<file path="src/rtl/io_ports.sv">
// Parametrised I/O port block: write-enabled output registers, synchronised input
// mux, per-port change detection with sticky maskable event flags and one irq line.
module io_ports #(
  parameter int unsigned WIDTH       = 8,
  parameter int unsigned NPORTS      = 4,
  parameter int unsigned SYNC_STAGES = 2,
  localparam int unsigned SELW       = (NPORTS > 1) ? $clog2(NPORTS) : 1
) (
  input  logic                    clk,
  input  logic                    reset,
  input  logic                    out_we,
  input  logic [SELW-1:0]         out_sel,
  input  logic [WIDTH-1:0]        out_data,
  output logic [NPORTS*WIDTH-1:0] out_ports,
  input  logic [NPORTS*WIDTH-1:0] in_ports,
  input  logic [SELW-1:0]         in_sel,
  output logic [WIDTH-1:0]        in_data,
  input  logic                    in_rd,
  input  logic [NPORTS-1:0]       ev_en,
  output logic [NPORTS-1:0]       ev_pending,
  output logic                    irq
);

  localparam int unsigned WarmMax = SYNC_STAGES + 1;
  localparam int unsigned CntW    = $clog2(WarmMax + 1);

  logic [NPORTS-1:0][WIDTH-1:0]                  out_q, out_d;
  logic [SYNC_STAGES-1:0][NPORTS-1:0][WIDTH-1:0] sync_q;
  logic [NPORTS-1:0][WIDTH-1:0]                  sync, prev_q;
  logic [CntW-1:0]                               warm_q, warm_d;
  logic                                          warm_done;
  logic [NPORTS-1:0]                             chg, pend_q, pend_d;

  assign sync      = sync_q[SYNC_STAGES-1];
  assign warm_done = (warm_q == CntW'(WarmMax));

  // Out-of-range selects match no port, so such writes, reads and clears vanish.
  always_comb begin
    out_d   = out_q;
    in_data = '0;
    for (int k = 0; k < NPORTS; k++) begin
      if (out_we && (out_sel == SELW'(k))) begin
        out_d[k] = out_data;
      end
      if (in_sel == SELW'(k)) begin
        in_data = sync[k];
      end
    end
  end

  // Set has priority over a same-cycle read clear.
  always_comb begin
    chg    = '0;
    pend_d = '0;
    for (int k = 0; k < NPORTS; k++) begin
      chg[k]    = (sync[k] != prev_q[k]) && warm_done && ev_en[k];
      pend_d[k] = chg[k] | (pend_q[k] & ~(in_rd && (in_sel == SELW'(k))));
    end
  end

  always_comb begin
    warm_d = warm_q;
    if (!warm_done) begin
      warm_d = warm_q + CntW'(1);
    end
  end

  always_ff @(posedge clk) begin
    if (reset) begin
      out_q  <= '0;
      sync_q <= '0;
      prev_q <= '0;
      warm_q <= '0;
      pend_q <= '0;
    end else begin
      out_q     <= out_d;
      sync_q[0] <= in_ports;
      for (int i = 1; i < SYNC_STAGES; i++) begin
        sync_q[i] <= sync_q[i-1];
      end
      prev_q <= sync;
      warm_q <= warm_d;
      pend_q <= pend_d;
    end
  end

  assign out_ports  = out_q;
  assign ev_pending = pend_q;
  assign irq        = |pend_q;

endmodule

</file>
<file path="config.mk">
export PLATFORM = asap7
export DESIGN_NAME = io_ports
export DESIGN_NICKNAME = d
export VERILOG_FILES = /design/src/rtl/io_ports.sv
export SDC_FILE = /design/constraint.sdc
export NUM_CORES = 1
export LEC_CHECK = 0
export ABC_AREA = 1
export BUFFER_PORTS_ARGS = -buffer_cell BUFx2_ASAP7_75t_R
export CORE_ASPECT_RATIO = 0.5
export CORE_MARGIN = 3
export CORE_UTILIZATION = 56
export CORNER = TC
export DETAILED_ROUTE_END_ITERATION = 10
export PLACE_DENSITY_LB_ADDON = 0.08
export SYNTH_ARGS = -nofsm -noshare
export SYNTH_HDL_FRONTEND = slang
export SYNTH_SLANG_ARGS = --single-unit
export TNS_END_PERCENT = 1
</file>
<file path="constraint.sdc">
# times in ps, capacitances in fF
create_clock -name clk -period 200 [get_ports clk]
set_input_delay 40 -clock clk [delete_from_list [all_inputs] [get_ports clk]]
set_output_delay 40 -clock clk [all_outputs]
set_load 10 [all_outputs]
</file>
<file path="asap7_excerpts/config.mk">
# Some lines of asap7/config.mk
# A value set with ?= is a default, which the design's own settings replace.
export DONT_USE_CELLS          = *x1p*_ASAP7* *xp*_ASAP7*
export DONT_USE_CELLS          += SDF* ICG*
export IO_PLACER_H             ?= M4
export IO_PLACER_V             ?= M5
export MIN_ROUTING_LAYER       ?= M2
export MIN_CLK_ROUTING_LAYER   ?= M4
export MAX_ROUTING_LAYER       ?= M7
</file>
<file path="asap7_excerpts/tech.lef">
# Some lines of asap7/lef/asap7_tech_1x_201209.lef
LAYER M2
  TYPE ROUTING ;
  DIRECTION HORIZONTAL ;
  WIDTH 0.018 ;
  PITCH 0.045 0.036 ;
END M2
LAYER M3
  TYPE ROUTING ;
  DIRECTION VERTICAL ;
  PITCH 0.036 ;
  WIDTH 0.018 ;
END M3
LAYER M4
  TYPE ROUTING ;
  DIRECTION HORIZONTAL ;
  PITCH 0.048 ;
  WIDTH 0.024 ;
END M4
LAYER M5
  TYPE ROUTING ;
  DIRECTION VERTICAL ;
  PITCH 0.048 ;
  WIDTH 0.024 ;
END M5
LAYER M6
  TYPE ROUTING ;
  DIRECTION HORIZONTAL ;
  PITCH 0.064 ;
  WIDTH 0.032 ;
END M6
LAYER M7
  TYPE ROUTING ;
  DIRECTION VERTICAL ;
  PITCH 0.064 ;
  WIDTH 0.032 ;
  TYPE ROUTING ;
  DIRECTION VERTICAL ;
END M7
# Some lines of asap7/lef/asap7sc7p5t_28_R_1x_220121a.lef
SITE asap7sc7p5t
  CLASS CORE ;
  SIZE 0.054 BY 0.270 ;
END asap7sc7p5t
</file>
<file path="asap7_excerpts/setRC.tcl">
# Some lines of asap7/setRC.tcl
# kohm/um and fF/um, for estimates until the routed wires are extracted.
set_layer_rc -layer M2 -resistance 4.62311E-02 -capacitance 1.84542E-01
set_layer_rc -layer M3 -resistance 3.63251E-02 -capacitance 1.53955E-01
set_layer_rc -layer M4 -resistance 2.03083E-02 -capacitance 1.89434E-01
set_layer_rc -layer M5 -resistance 1.93005E-02 -capacitance 1.71593E-01
set_layer_rc -layer M6 -resistance 1.18619E-02 -capacitance 1.76146E-01
set_layer_rc -layer M7 -resistance 1.25311E-02 -capacitance 1.47030E-01
set_wire_rc -signal -resistance 3.23151E-02 -capacitance 1.73323E-01
set_wire_rc -clock -resistance 5.13971E-02 -capacitance 1.44549E-01
</file>
<file path="asap7_excerpts/cells.lib">
/* Parts of the Liberty data used for synthesis and timing (excerpt, values as in the source).
   Cells: for some kinds of gate, the type with the most instances after synthesis. It also covers
   part of the worst setup path after synthesis. Some of that path's arcs have their delay table, in
   full. Units and nominal conditions, the same in each file, are given once. Other cells,
   attributes and tables are omitted. */
/* asap7/lib/NLDM/asap7sc7p5t_INVBUF_RVT_TT_nldm_220122.lib.gz */
library (asap7sc7p5t_INVBUF_RVT_TT_nldm_211120) {
  delay_model : table_lookup;
  capacitive_load_unit (1,ff);
  leakage_power_unit : "1pW";
  time_unit : "1ps";
  voltage_unit : "1V";
  nom_temperature : 25;
  nom_voltage : 0.7;
  operating_conditions (PVT_0P7V_25C) {
    process : 1;
    temperature : 25;
    voltage : 0.7;
  }
  lu_table_template (delay_template_7x7_x1) {
    variable_1 : input_net_transition;
    variable_2 : total_output_net_capacitance;
  }
  cell (BUFx3_ASAP7_75t_R) {
    area : 0.08748;
    pin (Y) {
      direction : output;
      function : "A";
      timing () {
        related_pin : "A";
        timing_sense : positive_unate;
        timing_type : combinational;
        cell_fall (delay_template_7x7_x1) {
          index_1 ("5, 10, 20, 40, 80, 160, 320");
          index_2 ("1.44, 2.88, 5.76, 11.52, 23.04, 46.08, 92.16");
          values ( \
            "16.6395, 18.8667, 22.6254, 29.2754, 41.9648, 67.0208, 116.975", \
            "18.3329, 20.5664, 24.3236, 30.9962, 43.6936, 68.7655, 118.733", \
            "22.0225, 24.2364, 27.9728, 34.4761, 47.1618, 72.2073, 122.171", \
            "28.2286, 30.5576, 34.4179, 41.1153, 53.6814, 78.6843, 128.637", \
            "36.802, 39.3076, 43.3931, 50.3196, 63.009, 88.0221, 137.98", \
            "48.5232, 51.374, 55.7983, 62.9923, 75.8811, 100.929, 150.946", \
            "64.3952, 67.6884, 72.6856, 80.5673, 93.6845, 118.575, 168.232" \
          );
        }
      }
    }
    pin (A) {
      direction : input;
      capacitance : 0.62959;
    }
  }
  cell (INVx1_ASAP7_75t_R) {
    area : 0.04374;
    leakage_power () {
      value : 51.1588;
    }
    pin (Y) {
      direction : output;
      function : "!A";
    }
    pin (A) {
      direction : input;
      capacitance : 0.619928;
    }
  }
}
/* asap7/lib/NLDM/asap7sc7p5t_SEQ_RVT_TT_nldm_220123.lib */
library (asap7sc7p5t_SEQ_RVT_TT_nldm_220123) {
  cell (DFFHQNx1_ASAP7_75t_R) {
    area : 0.2916;
    leakage_power () {
      value : 229.737;
    }
    pin (QN) {
      direction : output;
      function : "IQN";
    }
    pin (CLK) {
      direction : input;
      capacitance : 0.474736;
    }
    pin (D) {
      direction : input;
      capacitance : 0.558822;
    }
    ff (IQN,IQNN) {
      clocked_on : "CLK";
      next_state : "!D";
    }
  }
}
/* asap7/lib/NLDM/asap7sc7p5t_SIMPLE_RVT_TT_nldm_211120.lib.gz */
library (asap7sc7p5t_SIMPLE_RVT_TT_nldm_211120) {
  lu_table_template (delay_template_7x7_x1) {
    variable_1 : input_net_transition;
    variable_2 : total_output_net_capacitance;
  }
  cell (NAND2x1_ASAP7_75t_R) {
    area : 0.08748;
    leakage_power () {
      value : 91.2355;
    }
    pin (Y) {
      direction : output;
      function : "(!A) + (!B)";
    }
    pin (A) {
      direction : input;
      capacitance : 0.990183;
    }
    pin (B) {
      direction : input;
      capacitance : 0.990331;
    }
  }
  cell (NOR2x1_ASAP7_75t_R) {
    area : 0.08748;
    leakage_power () {
      value : 82.0628;
    }
    pin (Y) {
      direction : output;
      function : "(!A * !B)";
      timing () {
        related_pin : "B";
        timing_sense : negative_unate;
        timing_type : combinational;
        cell_rise (delay_template_7x7_x1) {
          index_1 ("5, 10, 20, 40, 80, 160, 320");
          index_2 ("0.72, 1.44, 2.88, 5.76, 11.52, 23.04, 46.08");
          values ( \
            "8.21993, 11.1629, 16.8677, 28.0452, 50.4656, 95.2178, 184.709", \
            "9.71345, 12.7294, 18.3724, 29.6078, 52.0548, 96.8005, 186.4", \
            "12.2779, 15.8252, 21.623, 32.8967, 55.2697, 99.886, 189.438", \
            "15.6756, 20.4139, 27.8606, 39.4473, 61.8779, 106.531, 195.971", \
            "19.9003, 26.358, 36.3008, 51.8688, 75.5422, 120.47, 208.914", \
            "25.2662, 33.8815, 47.4124, 68.0857, 99.8104, 147.629, 237.408", \
            "31.9081, 43.0836, 61.2083, 89.1961, 132.093, 195.567, 292.277" \
          );
        }
      }
    }
    pin (A) {
      direction : input;
      capacitance : 1.00136;
    }
    pin (B) {
      direction : input;
      capacitance : 1.01718;
    }
  }
}
</file>
The excerpt's cells in the synthesized netlist:

Instances and area
* DFFHQNx1: number 134, area 39.074 um2
* NOR2x1: number 83, area 7.261 um2
* INVx1: number 47, area 2.056 um2
* NAND2x1: number 41, area 3.587 um2
* BUFx3: number 8, area 0.700 um2
* other types (18): number 174, area 20.018 um2
* all cells: number 487, area 72.696 um2

Cell delays on the worst setup path before layout:

Ideal clock, no wire load.

* kind: in2out
* arrival at the input port: 40.0 ps

Arc by arc
* BUFx3: pins A to Y, edges fall to fall, slew at the input 0.0 ps, fanout 9, load capacitance 8.01 fF, arc delay 23.5 ps, output arrival 63.5 ps
* NOR2x1: pins B to Y, edges fall to rise, slew at the input 22.4 ps, fanout 3, load capacitance 2.28 fF, arc delay 19.9 ps, output arrival 83.4 ps
* INVx1: pins A to Y, edges rise to fall, slew at the input 26.6 ps, fanout 6, load capacitance 3.31 fF, arc delay 21.9 ps, output arrival 105.3 ps
* OA22x2: pins A1 to Y, edges fall to fall, slew at the input 27.2 ps, fanout 1, load capacitance 1.05 fF, arc delay 29.3 ps, output arrival 134.6 ps
* AOI22x1: pins A1 to Y, edges fall to rise, slew at the input 11.0 ps, fanout 1, load capacitance 10.00 fF, arc delay 49.9 ps, output arrival 184.4 ps

* data arrival time: 184.4 ps
* required time: 160.0 ps
* slack: -24.4 ps

==> run metrics <==
CTS Root Cell=BUFx4; Finish-stage setup viols=45; Worst Tran Pin Value=115 ps; DRT Pass-1 Iters=5; CP startpoint kind=register; IO Port Bufs=96; Largest stage delay, worst path=56 ps; vias per cell=6.00; Tightest Hold Check Type=input pin to register; Vias=4461; final antenna-violating net count=0; status=complete, but fails checks; worst-case clock buffer depth=2; Layout area overhead=32.4%; post-synthesis area per instance=0.149 um2; R2R Setup Slk=8 ps; post-DP HPWL=1070 um; crit path kind=register to output pin; n_diodes=0; crit path buf inv count=1; Setup TNS=-1183 ps; CP cell instances=OR3x1 > OA21x2 > AOI22x1 > BUFx6f; hold path startpoint=in_rd; Max-slew headroom=64.0%; Ys Warns=1; PD cells=20700 nW/um2; Num CTS Buffers=17; Yosys cell types=23; Worst Setup End Kind=output pin; Post-Route Utilization=79.4%; CTS tree=done; filler instances=559; global-route wire length before repair=2270 um; synthesis-stage register bit count=134; Mapped Area=72.7 um2; Max Fclk=3660 MHz; vias in the first global route=4522; CTS sink count=134; total power=0.00199 W; Synth Instances=487; cell row count=28; CP max stage cell=DFFHQNx1; sequential share of the synthesized area=53.8%; CORE AREA=121 um2; max-cap violation count=0; H-tree depth=4; Die W=22.1 um; largest net degree at the start of global routing=57; P_leak=95.1 nW; CP required=160 ps; Worst-Skew Late Latency=83 ps; Clock transition at path regs=16 ps; Max IR drop VDD=0.00899 V; final non-filler cell total=744; gpl congestion=0.537; die height=14.1 um; placed inst area=81.5 um2; Worst Clk Skew=5.65 ps; FF-to-FF Start=sync[12]; Slew Viols, Final=0; unrepaired setup endpoints after global routing=yes; final worst slack=-72.9 ps; initial core utilization=60.0%; share of cells above drive strength 1=54.5%; I/O pin total=97; Hold EP=ev_pending[1]; Final Hold Viols=0; Final min period=273 ps; Critical Path AT=233 ps; Avg WL per Cell=1.97 um; hold path depth=4; total die area=311 um2; fin area=96.2 um2; placed cells=641; final wirelength=1460 um; largest fanout on the critical path=2; Mapped Nets=539; grt ovf=0; failing checks=setup timing; Multi-input gate area=28.3 um2; DRC errors left=0; FF-to-FF End=ev_pending[1]; fin crit share=136%; Storage cell area=39.1 um2; DRT iter0 DRCs=73; Nets=727; GRT Resource Usage Total=5.85%; Crit path max-delay family=flip-flops; R2R cell count=7
## state kept, by name (all words and copies together) (netlist names)
register    count
warm_q          2
sync           32
prev_q         32
out_ports      32
ev_pending      4
sync_q         32
## placed cells by master, fill, tap and decap left out
| cell | n |
|---|---|
| OA22x2 | 2 |
| NAND2x2 | 2 |
| AOI22x1 | 8 |
| NOR2x1 | 82 |
| INVx4 | 1 |
| OA211x2 | 32 |
| OR3x1 | 6 |
| AO21x1 | 7 |
| NOR2x2 | 1 |
| BUFx24 | 2 |
| INVx1 | 20 |
| AOI21x1 | 4 |
| BUFx3 | 22 |
| CKINVDCx5p33 | 1 |
| BUFx6f | 51 |
| INVx6 | 3 |
| BUFx4 | 1 |
| OR4x2 | 1 |
| DFFHQNx1 | 134 |
| XOR2x2 | 32 |
| AND2x2 | 32 |
| BUFx10 | 18 |
| OAI21x1 | 4 |
| INVx5 | 3 |
| NAND2x1 | 40 |
| INVx3 | 5 |
| BUFx4f | 2 |
| BUFx2 | 120 |
| OA21x2 | 12 |
| INVx2 | 32 |
| AND3x1 | 8 |
## per-stage QoR
step	hold slack (ps)	worst slack [ps]
floorplan	47.0	-9.64
global placement	49.0	-34.1
detailed placement	49.1	-36.6
CTS	5.83	-74.3
global route	6.45	-81.6
finish	7.37	-72.9
## Yosys cell counts
master	count	area (um2)
AND2x2	32	2.80
AND3x1	8	0.700
AO21x1	7	0.612
AOI21x1	4	0.467
AOI22x1	8	1.17
BUFx12f	3	0.787
BUFx2	9	0.656
BUFx3	8	0.700
BUFx6f	5	0.729
DFFHQNx1	134	39.1
INVx1	47	2.06
INVx2	7	0.408
INVx3	1	0.0729
NAND2x1	41	3.59
NAND2x2	1	0.146
NOR2x1	83	7.26
OA211x2	32	3.73
OA21x2	12	1.22
OA22x2	2	0.292
OAI21x1	4	0.467
OR3x1	6	0.525
OR4x1	1	0.102
XOR2x2	32	5.13
## kinds of logic after synthesis
family,after synthesis,synth area share [%]
AO/OA/AOI/OAI,69,11.0
XOR/XNOR,32,7.06
buffers and inverters,80,7.44
flip-flops,134,53.8
AND/OR/NAND/NOR,172,20.8
## power breakdown
| group | switching (W) | total, W | internal, W |
|---|---|---|---|
| Combinational | 0.000150 | 0.000283 | 0.000133 |
| Sequential | 0.0000193 | 0.000849 | 0.000830 |
| Clock | 0.000344 | 0.000859 | 0.000515 |
| Total | 0.000513 | 0.00199 | 0.00148 |
## repair_timing
item / CTS / global route
setup endpoints to repair: 45 / 46
pin swaps: 9 / 8
setup buffers: 1 / 0
hold endpoints to repair: 40 / 0
hold buffers: 70 / 0
gates resized for setup: 139 / 19
cloned: 0 / 0
## area by class of cell
type	instances	area share, %
sequential	134	40.6
multi-input combinational	273	29.5
timing repair buffer	194	19.0
clock buffer	22	4.86
inverter	55	3.12
tap	56	1.70
clock inverter	10	1.21
## worst register-to-register path: stages, from the launching register on
cell and delay (ps):
DFFHQNx1 55, BUFx3 25, BUFx6f 17, XOR2x2 32, NOR2x1 11, NAND2x1 12, OAI21x1 12, AOI21x1 12
## layer usage
metal	wire length [um]	share of wire, %	vias to the layer above	track usage (%)
M7	0	0	-	0
M6	0	0	0	0
M5	96	6.6	0	3.00
M4	234	16	79	4.94
M3	627	43	200	10.2
M2	504	34	2287	10.9
M1	-	-	1895	-
## worst max path at each step
stage,cells past startpoint,startpoint,slack [ps],to
after floorplan,5,in_sel[0],-10,in_data[2]
after global placement,6,in_sel[1],-34,in_data[1]
after detailed placement,6,in_sel[1],-37,in_data[1]
after CTS,4,sync[10],-74,in_data[2]
after global routing,4,sync[12],-82,in_data[4]
final,4,sync[10],-73,in_data[2]
Note: power is estimated with default switching activity, not from simulation.
